File: config.mk
export PLATFORM = ihp-sg13g2
export DESIGN_NAME = mem_stage
export DESIGN_NICKNAME = d
export VERILOG_FILES = /design/src/rtl/mem_pkg.sv /design/src/rtl/mem_byte_lane.sv /design/src/rtl/mem_stage.sv
export SDC_FILE = /design/constraint.sdc
export NUM_CORES = 1
export LEC_CHECK = 0
export BUFFER_PORTS_ARGS = -buffer_cell sg13g2_buf_2
export CORE_MARGIN = 22
export CORE_UTILIZATION = 35
export CTS_CLUSTER_DIAMETER = 30
export DETAILED_ROUTE_END_ITERATION = 10
export GPL_ROUTABILITY_DRIVEN = 0
export PLACE_DENSITY = 0.58
export SYNTH_ARGS = -nofsm -noshare
export SYNTH_HDL_FRONTEND = slang
export SYNTH_SLANG_ARGS = --single-unit
File: constraint.sdc
create_clock -name clock -period 1.66 [get_ports clock]
set_input_delay 0.083 -clock clock [delete_from_list [all_inputs] [get_ports clock]]
set_output_delay 0.083 -clock clock [all_outputs]
set_load 0.01 [all_outputs]
File: src/rtl/mem_pkg.sv
// Shared types and constants for the MEM pipeline stage.
package mem_pkg;

  typedef enum logic {IDLE, REQ} state_t;

  localparam logic [3:0] BE_BYTE0  = 4'b0001;
  localparam logic [3:0] BE_WORD   = 4'hF;
  localparam int         TIMEOUT_W = 8;

  // MEM/WB bundle; an all-zero value is a bubble.
  typedef struct packed {
    logic        reg_write;
    logic        mem_to_reg;
    logic [31:0] read_data;
    logic [31:0] result;
    logic [4:0]  rd;
  } wb_t;

  localparam wb_t WB_BUBBLE = '0;

endpackage

File: src/rtl/mem_byte_lane.sv
// Little-endian lane steering: store data/byte enables out, aligned load data in.
module mem_byte_lane
  import mem_pkg::*;
(
  input  logic        word,
  input  logic [1:0]  lane,
  input  logic [31:0] store_data,
  input  logic [31:0] rdata,
  output logic [31:0] wdata,
  output logic [3:0]  be,
  output logic [31:0] load_data
);

  logic [31:0] rdata_shifted;

  assign rdata_shifted = rdata >> {lane, 3'b000};

  // NOTE: every output is assigned on every path, so no latch is inferred.
  always_comb begin
    if (word) begin
      wdata     = store_data;
      be        = BE_WORD;
      load_data = rdata;
    end else begin
      wdata     = {4{store_data[7:0]}};
      be        = BE_BYTE0 << lane;
      load_data = {24'd0, rdata_shifted[7:0]};
    end
  end

endmodule

File: src/rtl/mem_stage.sv
// MEM stage: req/ack data-memory access with timeout, lane alignment and MEM/WB register.
// Optional MEM_MISALIGN_TRAP_EN drops misaligned word accesses with a bus_err pulse.
module mem_stage
  import mem_pkg::*;
#(
  parameter int ACK_TIMEOUT = 255
) (
  input  logic        clock,
  input  logic        reset,
  input  logic        memRead,
  input  logic        memWrite,
  input  logic        word,
  input  logic        regWrite,
  input  logic        memToReg,
  input  logic [31:0] result,
  input  logic [31:0] readData2,
  input  logic [4:0]  rd,
  output logic        stall,
  output logic        dmem_req,
  output logic        dmem_we,
  output logic [31:0] dmem_addr,
  output logic [31:0] dmem_wdata,
  output logic [3:0]  dmem_be,
  input  logic [31:0] dmem_rdata,
  input  logic        dmem_ack,
  output logic        wb_regWrite,
  output logic        wb_memToReg,
  output logic [31:0] wb_readData,
  output logic [31:0] wb_result,
  output logic [4:0]  wb_rd,
  output logic        bus_err
);

  state_t               state;
  logic [TIMEOUT_W-1:0] cnt;
  wb_t                  wb_q;
  wb_t                  pend_q;
  logic                 word_q;

  logic        access, misalign, timeout_hit;
  logic        lane_word;
  logic [1:0]  lane_sel;
  logic [31:0] lane_wdata, lane_ldata;
  logic [3:0]  lane_be;

  assign access = memRead | memWrite;

`ifdef MEM_MISALIGN_TRAP_EN
  assign misalign = word & (result[1:0] != 2'b00);
`else
  assign misalign = 1'b0;
`endif

  // The lane steering sees the live instruction in IDLE and the latched one in REQ.
  assign lane_word = (state == IDLE) ? word : word_q;
  assign lane_sel  = (state == IDLE) ? result[1:0] : pend_q.result[1:0];

  mem_byte_lane u_lane (
    .word       (lane_word),
    .lane       (lane_sel),
    .store_data (readData2),
    .rdata      (dmem_rdata),
    .wdata      (lane_wdata),
    .be         (lane_be),
    .load_data  (lane_ldata)
  );

  assign timeout_hit = (state == REQ) && !dmem_ack &&
                       (cnt == TIMEOUT_W'(ACK_TIMEOUT - 1));

  assign stall = ((state == IDLE) && access && !misalign) ||
                 ((state == REQ) && !dmem_ack && !timeout_hit);

  assign wb_regWrite = wb_q.reg_write;
  assign wb_memToReg = wb_q.mem_to_reg;
  assign wb_readData = wb_q.read_data;
  assign wb_result   = wb_q.result;
  assign wb_rd       = wb_q.rd;

  // NOTE: sequential state uses non-blocking assignments only, so every register
  // samples pre-edge values regardless of statement order.
  always_ff @(posedge clock) begin
    if (reset) begin
      state      <= IDLE;
      cnt        <= '0;
      wb_q       <= WB_BUBBLE;
      pend_q     <= WB_BUBBLE;
      word_q     <= 1'b0;
      dmem_req   <= 1'b0;
      dmem_we    <= 1'b0;
      dmem_addr  <= '0;
      dmem_wdata <= '0;
      dmem_be    <= '0;
      bus_err    <= 1'b0;
    end else begin
      bus_err <= 1'b0;
      case (state)
        IDLE: begin
          if (access && misalign) begin
            wb_q    <= WB_BUBBLE;
            bus_err <= 1'b1;
          end else if (access) begin
            pend_q     <= '{reg_write: regWrite, mem_to_reg: memToReg,
                            read_data: 32'd0, result: result, rd: rd};
            word_q     <= word;
            dmem_req   <= 1'b1;
            dmem_we    <= memWrite;
            dmem_addr  <= {result[31:2], 2'b00};
            dmem_wdata <= lane_wdata;
            dmem_be    <= lane_be;
            cnt        <= '0;
            wb_q       <= WB_BUBBLE;
            state      <= REQ;
          end else begin
            wb_q <= '{reg_write: regWrite, mem_to_reg: memToReg,
                      read_data: 32'd0, result: result, rd: rd};
          end
        end
        REQ: begin
          if (dmem_ack || timeout_hit) begin
            dmem_req   <= 1'b0;
            dmem_we    <= 1'b0;
            dmem_addr  <= '0;
            dmem_wdata <= '0;
            dmem_be    <= '0;
            cnt        <= '0;
            state      <= IDLE;
          end else begin
            cnt <= cnt + TIMEOUT_W'(1);
          end

          if (dmem_ack) begin
            wb_q           <= pend_q;
            wb_q.read_data <= dmem_we ? 32'd0 : lane_ldata;
          end else begin
            wb_q    <= WB_BUBBLE;
            bus_err <= timeout_hit;
          end
        end
        default: state <= IDLE;
      endcase
    end
  end

endmodule

==> results.txt, run 1 <==
* Sum Neg Setup Slack: 0 ps
- Worst hold slack: roughly 250 ps
- Final-report setup violation count: 0
- Outcome: finished with violations
- After clock tree synthesis, the clock-pin slew on the worst setup and hold paths is about 30 ps.
- Ranking of synthesized cells by area: dfrbpq_1 64%, nand2_1 8.7%, a21oi_1 4.4%
* Share of Yosys cell area claimed by the top area cell type: 63.6%
- The average instance in the mapped netlist occupies about 19 sq um.
- Number of buffers and inverters on the critical path: 1
- Effective utilization at floorplan: a little over a third
- Across the VDD grid, the largest voltage drop is 0.00714 V.
* Design Power: about 0.012 W
* Clock network latency to the later pin of the worst-skew pair: about 370 ps
- The worst setup path is captured at a flip-flop.
* Vert. Die Dim: ~250 um
* H-tree depth: 5
- Layout Cell Area excl Fill: approximately 21000 sq um
- Derived from the worst setup path, the maximum achievable clock frequency is between 600 and 700 MHz.
- Number of buffers inserted by port buffering: around 250
- The first global-routing pass estimated approximately 53000 um of wire.
- Worst clock skew: 9.11 ps
- Pre-antenna DRT Iters: 4
* Max Transition Viols Final: 0
* Count of placed standard cells in the final layout, fillers left out: approximately 1.4k
- The max-fanout violation count is 1.
- List of most frequent post-synthesis cells: 189 x dfrbpq_1, 174 x nand2_1, 84 x inv_1
- Number of violations of the max-capacitance limit: 0
- Number of synthesis warnings: 1
- CTS tree: built
- The setup path with the least slack is of type reg2reg.
- After layout, the minimum clock period comes to around 1500 ps.
- The repair_antennas step left the layout with diodes totalling 0.
* Actual transition at the worst max-transition pin: between 200 and 300 ps
- Post-synthesis cell type count: 31
- Required time reported for the critical path endpoint: ~1900 ps
- Unrepaired setup endpoints after global routing: no
- Synth Flop Type: dfrbpq_1
- CTS Root Buffer Type: buf_8
* Cell row count: 53
- Flip-flop and latch count after synthesis: around 190
- Die footprint: 61500 sq um
- Residual DRC: 0
- Via count of the first global-routing pass: 7288
- Placed cell count: 1229
- Post-DP HPWL: approximately 27000 um
* Most common cell in the synthesized netlist: dfrbpq_1
* Number of cell instances on the worst register-to-register path: 6
- The worst hold path passes through 3 cells.
- Tap Count: 0
- After detailed routing, the average wire length per cell comes to 25.5 um.
- Worst min path class: in2reg
* Maximum count of clock buffers along a single path: 3
* Slowest Stage Delay on Critical Path: approximately 370 ps
- Grt total ovfl: 0
* Ratio of total power to cell area: roughly 550 nW/um^2
* Gate family responsible for the most delay along the worst path: simple AND/OR/NAND/NOR gates
* Placeable core area: a little over 40000 sq um
- After synthesis, flip-flops and latches occupy around 64% of the total area.
- Iter 0 DRT Violations: 255
- CTS buffer count: between 40 and 50
- In this run the cell area measured after placement is approximately 18000 sq um.
- Cell count after synthesis: between 700 and 800
* Max stage delay cell, worst path: dlygate4sd3_1
- Layout cell share with drive strength beyond 1: a little under a quarter
* Number of antenna violations at the first check in global routing: 0
- Total number of vias: roughly 6.9k
* Via/cell ratio: slightly below 5
* Final hold violation count: 0
* Pin count of the biggest net entering global routing: 17
- The count of nets left with antenna violations once routing finished came out at 0.
- Most area-hungry cell type in the Yosys netlist: dfrbpq_1
- Worst path depth: 6
* Violated checks: max-fanout violations
- Dividing the final minimum period by the clock period gives 92.1%.
- Global Route Usage Sum: under 10%
- Horizontal extent of the die: between 200 and 250 um
- STA puts the critical path data arrival time at between 1500 and 2000 ps.
* CP cell instances: mux2_1 -> nor2b_1 -> and2_1 -> a22oi_1 -> nand2_1 -> dlygate4sd3_1
- Startpoint Class: flip-flop
* Max-slew headroom: about nine tenths
- During I/O placement, the number of pins put on the boundary was roughly 250.
* Lkg Pwr: approximately 1400 nW
* Largest fanout on the critical path: 8
* Post-Route WL: 35600 um
- Post-synth design cell area: ~15000 sq um
- The tree built by TritonCTS fans out to about 190 sinks.
- Area growth syn-to-layout: 47.0%
* Net count reported at finish: 1503
area by class of cell:
| cell class | instances | area [sq um] |
|---|---|---|
| Multi-Input combinational cell | 450 | 4110 |
| Clock buffer | 49 | 1500 |
| Timing Repair Buffer | 429 | 4670 |
| Inverter | 84 | 457 |
| Sequential cell | 189 | 9260 |
| Clock inverter | 3 | 16.3 |
| Fill cell | 2296 | 19400 |
| Tie cell | 191 | 1390 |
layer usage:
metal,up-vias,GRT usage [%],wire length (um)
Metal4,0,0,350
Metal2,3093,19.9,20700
Metal3,71,11.4,14500
Metal1,3720,-,-
Metal5,-,0,0
worst register-to-register path, stage by stage (launching register included):
cell and delay [ps]:
dfrbpq_1 230, mux2_1 210, nor2b_1 160, and2_1 250, a22oi_1 120, nand2_1 60
dlygate4sd3_1 370
final timing paths:
check                           slack, ps                  startpoint                    endpoint
worst max-delay path                  130            state$_SDFF_PP0_   wb_readData[1]$_SDFF_PP0_
worst min-delay path                  250              dmem_rdata[20]  wb_readData[20]$_SDFF_PP0_
worst max register to register        130            state$_SDFF_PP0_   wb_readData[1]$_SDFF_PP0_
worst min register to register        290  dmem_wdata[0]$_SDFFE_PP0P_  dmem_wdata[0]$_SDFFE_PP0P_
sequential cells by signal, summed over array words and instances (netlist names):
register and cells:
bus_err 1, dmem_req 1, wb_regWrite 1, wb_rd 5, wb_readData 32, pend_q 39
wb_memToReg 1, dmem_be 4, cnt 8, dmem_wdata 32, state 1, dmem_we 1
word_q 1, dmem_addr 30, wb_result 32
logic make-up after synthesis:
group	Yosys count	share of synthesized area [%]
flops	189	63.6
compound gates	192	13.3
xor+xnor	6	0.598
buf+inv	137	8.08
simple gates	241	12.9
other cells	2	0.0997
mux	11	1.37
what timing repair did:
| action | 4_1_cts | 5_1_grt |
|---|---|---|
| hold buffers | 114 | 0 |
| setup buffers | 0 | 0 |
| endpoints found under the setup margin | 0 | 4 |
| hold endpoints to repair | 180 | 0 |
| resized for setup | 0 | 2 |
cell usage in the layout, fill, tap and decap left out, drive strengths merged, types with 3 or more instances in the layout:
cell type and count:
inv 87, and2 27, nand2b 3, xnor2 6, nor3 4, dfrbpq 189, a22oi 48, a21oi 72
nand2 174, or2 4, o21ai 44, dlygate4sd3 114, buf 364, nor2b 3, nor2 20, tiehi 189
mux2 11, a21o 28
where the power goes:
group          switching, W  internal, W
Clock               0.00141      0.00286
Sequential        0.0000734      0.00646
Combinational      0.000479     0.000447
per-stage QoR:
stage               util [%]  worst slack, ps
finish                  52.5              131
global route            52.5             10.9
CTS                     52.5             67.1
detailed placement      44.2              239
global placement        44.2              248
floorplan                  -              559
No activity file was read; power rests on OpenSTA's default activity.
==> run 2: changes to the inputs <==
PLACE_DENSITY = 0.6   (was 0.58)
clock period = 1.39 ns   (was 1.66 ns; I/O delays follow)
==> results.txt, run 2 (synthesis gave the netlist of run 1 again) <==
- The register with the most flip-flops in the layout has 39 of them.
* Cell row count: 53
- The initial antenna violation count came to 0.
- In this run the static leakage power is 1360 nW.
- Worst EP arrival: roughly 1600 ps
- Hold Crit Start: dmem_rdata[12]
* Max-slew headroom: between 80 and 90%
* Final worst path period share: ~95%
- For this run, design rule violations remaining after detail routing come to 0.
- FILL cells: around 2.3k
* CTS tree: built
- Iter 0 DRT Violations: 250
* Layout cell share with drive strength beyond 1: 23.9%
* Clock network latency to the later pin of the worst-skew pair: around 370 ps
- Layout Cell Area excl Fill: about 21000 sq um
* Violated checks: max-fanout violations
- During I/O placement, the number of pins put on the boundary was approximately 250.
- The smallest clock period supported by the final layout is computed as between 1000 and 1500 ps.
- The final route contains a little under 7k vias.
* Post-route core utilization: between 50 and 60%
* Placed cell count: between 1k and 1.5k
* Pin count of the biggest net entering global routing: 17
- Post-DP HPWL: roughly 28000 um
- Required time reported for the critical path endpoint: ~1600 ps
- Die footprint: around 60000 sq um
- Tap Count: 0
- F_max: approximately 750 MHz
- The critical path is of the reg2reg type.
- The hold violation total from the final report is 0.
- Grt total ovfl: 0
* Drt wl/cell: 25.4 um
* Top register by number of flip-flops: pend_q
* Area occupied by registers: approximately 9000 sq um
* Instance area at placement: 18100 sq um
- Number of violations of the max-capacitance limit: 0
- Worst min path class: in2reg
- CP cell instances: buf_8 -> mux2_1 -> buf_1 -> mux2_1 -> a22oi_1 -> nand2_1
- The count of nets left with antenna violations once routing finished came out at 0.
- Among cell families on the critical path, the largest total delay comes from multiplexers.
* Worst clock skew: ~7.6 ps
- Maximum count of clock buffers along a single path: 3
- Compared with the post-synthesis result, the final layout area differs by 46.9%.
- The number of buffers and inverters on the critical path is 2.
- Net count reported at finish: 1501
- The routed design has 35300 um of wire.
- Ratio of total power to cell area: 655 nW/um^2
- Number of buffers inserted by port buffering: 249
- For the pin with the worst max-slew slack, the measured transition is ~260 ps.
* Count of placed standard cells in the final layout, fillers left out: 1393
- The via count of the first global-routing pass came to approximately 7.3k.
- CP endpoint kind: flip-flop
- Setup violations remaining at the end of the flow were counted as 0.
- Global routing used under 10% of the available tracks.
* First-pass GRT wire length: roughly 53000 um
* Peak supply drop: around 0.019 V
* Highest-count cells in the layout ignoring fill and taps: 265 x buf_2, 189 x dfrbpq_1, 189 x tiehi
- Vert. Die Dim: ~250 um
* CTS buffer count: 49
- Dividing the detail-routed via count by the number of cells gives 4.92.
- For this configuration, the core starts out at a cell density of 35.7%.
- Startpoint Class: flip-flop
* Worst R2R Start: state$_SDFF_PP0_
* Antenna cells: 0
* Max stage delay cell, worst path: dfrbpq_1
- The flow ran to the end, but the final reports show violations.
* Sum Neg Setup Slack: 0 ps
- Slowest Stage Delay on Critical Path: approximately 250 ps
- Most common cell after layout, fill and taps aside: buf_2
* Max-fanout violation count: 1
- Unrepaired setup endpoints after global routing: no
* CTS Root Buffer Type: buf_8
- The max-slew violation total from the final report came to 0.
* Most common cell type on the critical path: mux2_1
- The die is around 250 um wide.
- Number of clock sinks: approximately 190
- Across all hold checks on the routed design, the worst slack comes to approximately 240 ps.
- Summing all multi-input logic gate instances after layout gives approximately 4100 sq um.
- Placeable core area: just over 40000 sq um
- Along the worst path, the maximum fanout reaches 8.
* Pre-antenna DRT Iters: 4
- The most critical setup path has its startpoint at state$_SDFF_PP0_.
- The H-tree was split into 5 levels.
- After clock tree synthesis, the clock-pin slew on the worst setup and hold paths is 30 ps.
==> run 2: cell count changes in the layout (fill, tap and decap cells not counted) <==
cell / change
buf_8: +1
nand2_1: -1
buf_1: -10
dlygate4sd3_1: -6
buf_2: +10
buf_4: +3
nand2_2: +1
==> run 2: path summary, 6_finish.rpt <==
path                                                   end  slack [ps]  cells after the start
worst max-delay path             wb_readData[5]$_SDFF_PP0_          60                      6
worst min-delay path            wb_readData[12]$_SDFF_PP0_         240                      3
worst max register to register   wb_readData[5]$_SDFF_PP0_          60                      6
worst min register to register  dmem_addr[19]$_SDFFE_PP0P_         300                      2
==> run 2: layout make-up <==
cell class	instances	share of cell area, %
clock buffers	49	7.03
tie cells	191	6.48
clock inverters	3	0.0763
flip-flops and latches	189	43.3
inverters	84	2.14
repair buffers	427	21.8
multi-input cells	450	19.2
==> run 2: stage by stage <==
stage                     power [W]  setup slack [ps]
after floorplan             0.00835               289
after global placement      0.00877               144
after detailed placement    0.00878              30.2
after CTS                    0.0141              18.2
after global routing         0.0145              2.04
final                        0.0140              63.4
==> run 2: what timing repair did <==
action / in CTS / in global routing
pin swaps: 1 / 2
setup buffers: 1 / 0
endpoints found under the hold margin: 180 / 0
setup endpoints to repair: 1 / 18
resized for setup: 1 / 6
hold buffers: 108 / 0
==> run 2: power breakdown <==
group          internal, W  switching (W)
registers          0.00771      0.0000848
logic             0.000537       0.000575
clock network      0.00342        0.00168
total               0.0117        0.00234
==> run 2: metal layers <==
metal | GRT usage [%] | vias to the layer above | wire, um
Metal5 | 0 | - | 0
Metal4 | 0.128 | 0 | 383
Metal3 | 11.4 | 63 | 14500
Metal2 | 19.7 | 3079 | 20500
Metal1 | - | 3708 | -
==> run 2: worst min-delay path: stages <==
cell and delay, ps:
dlygate4sd3_1 360, buf_2 80, and2_1 60
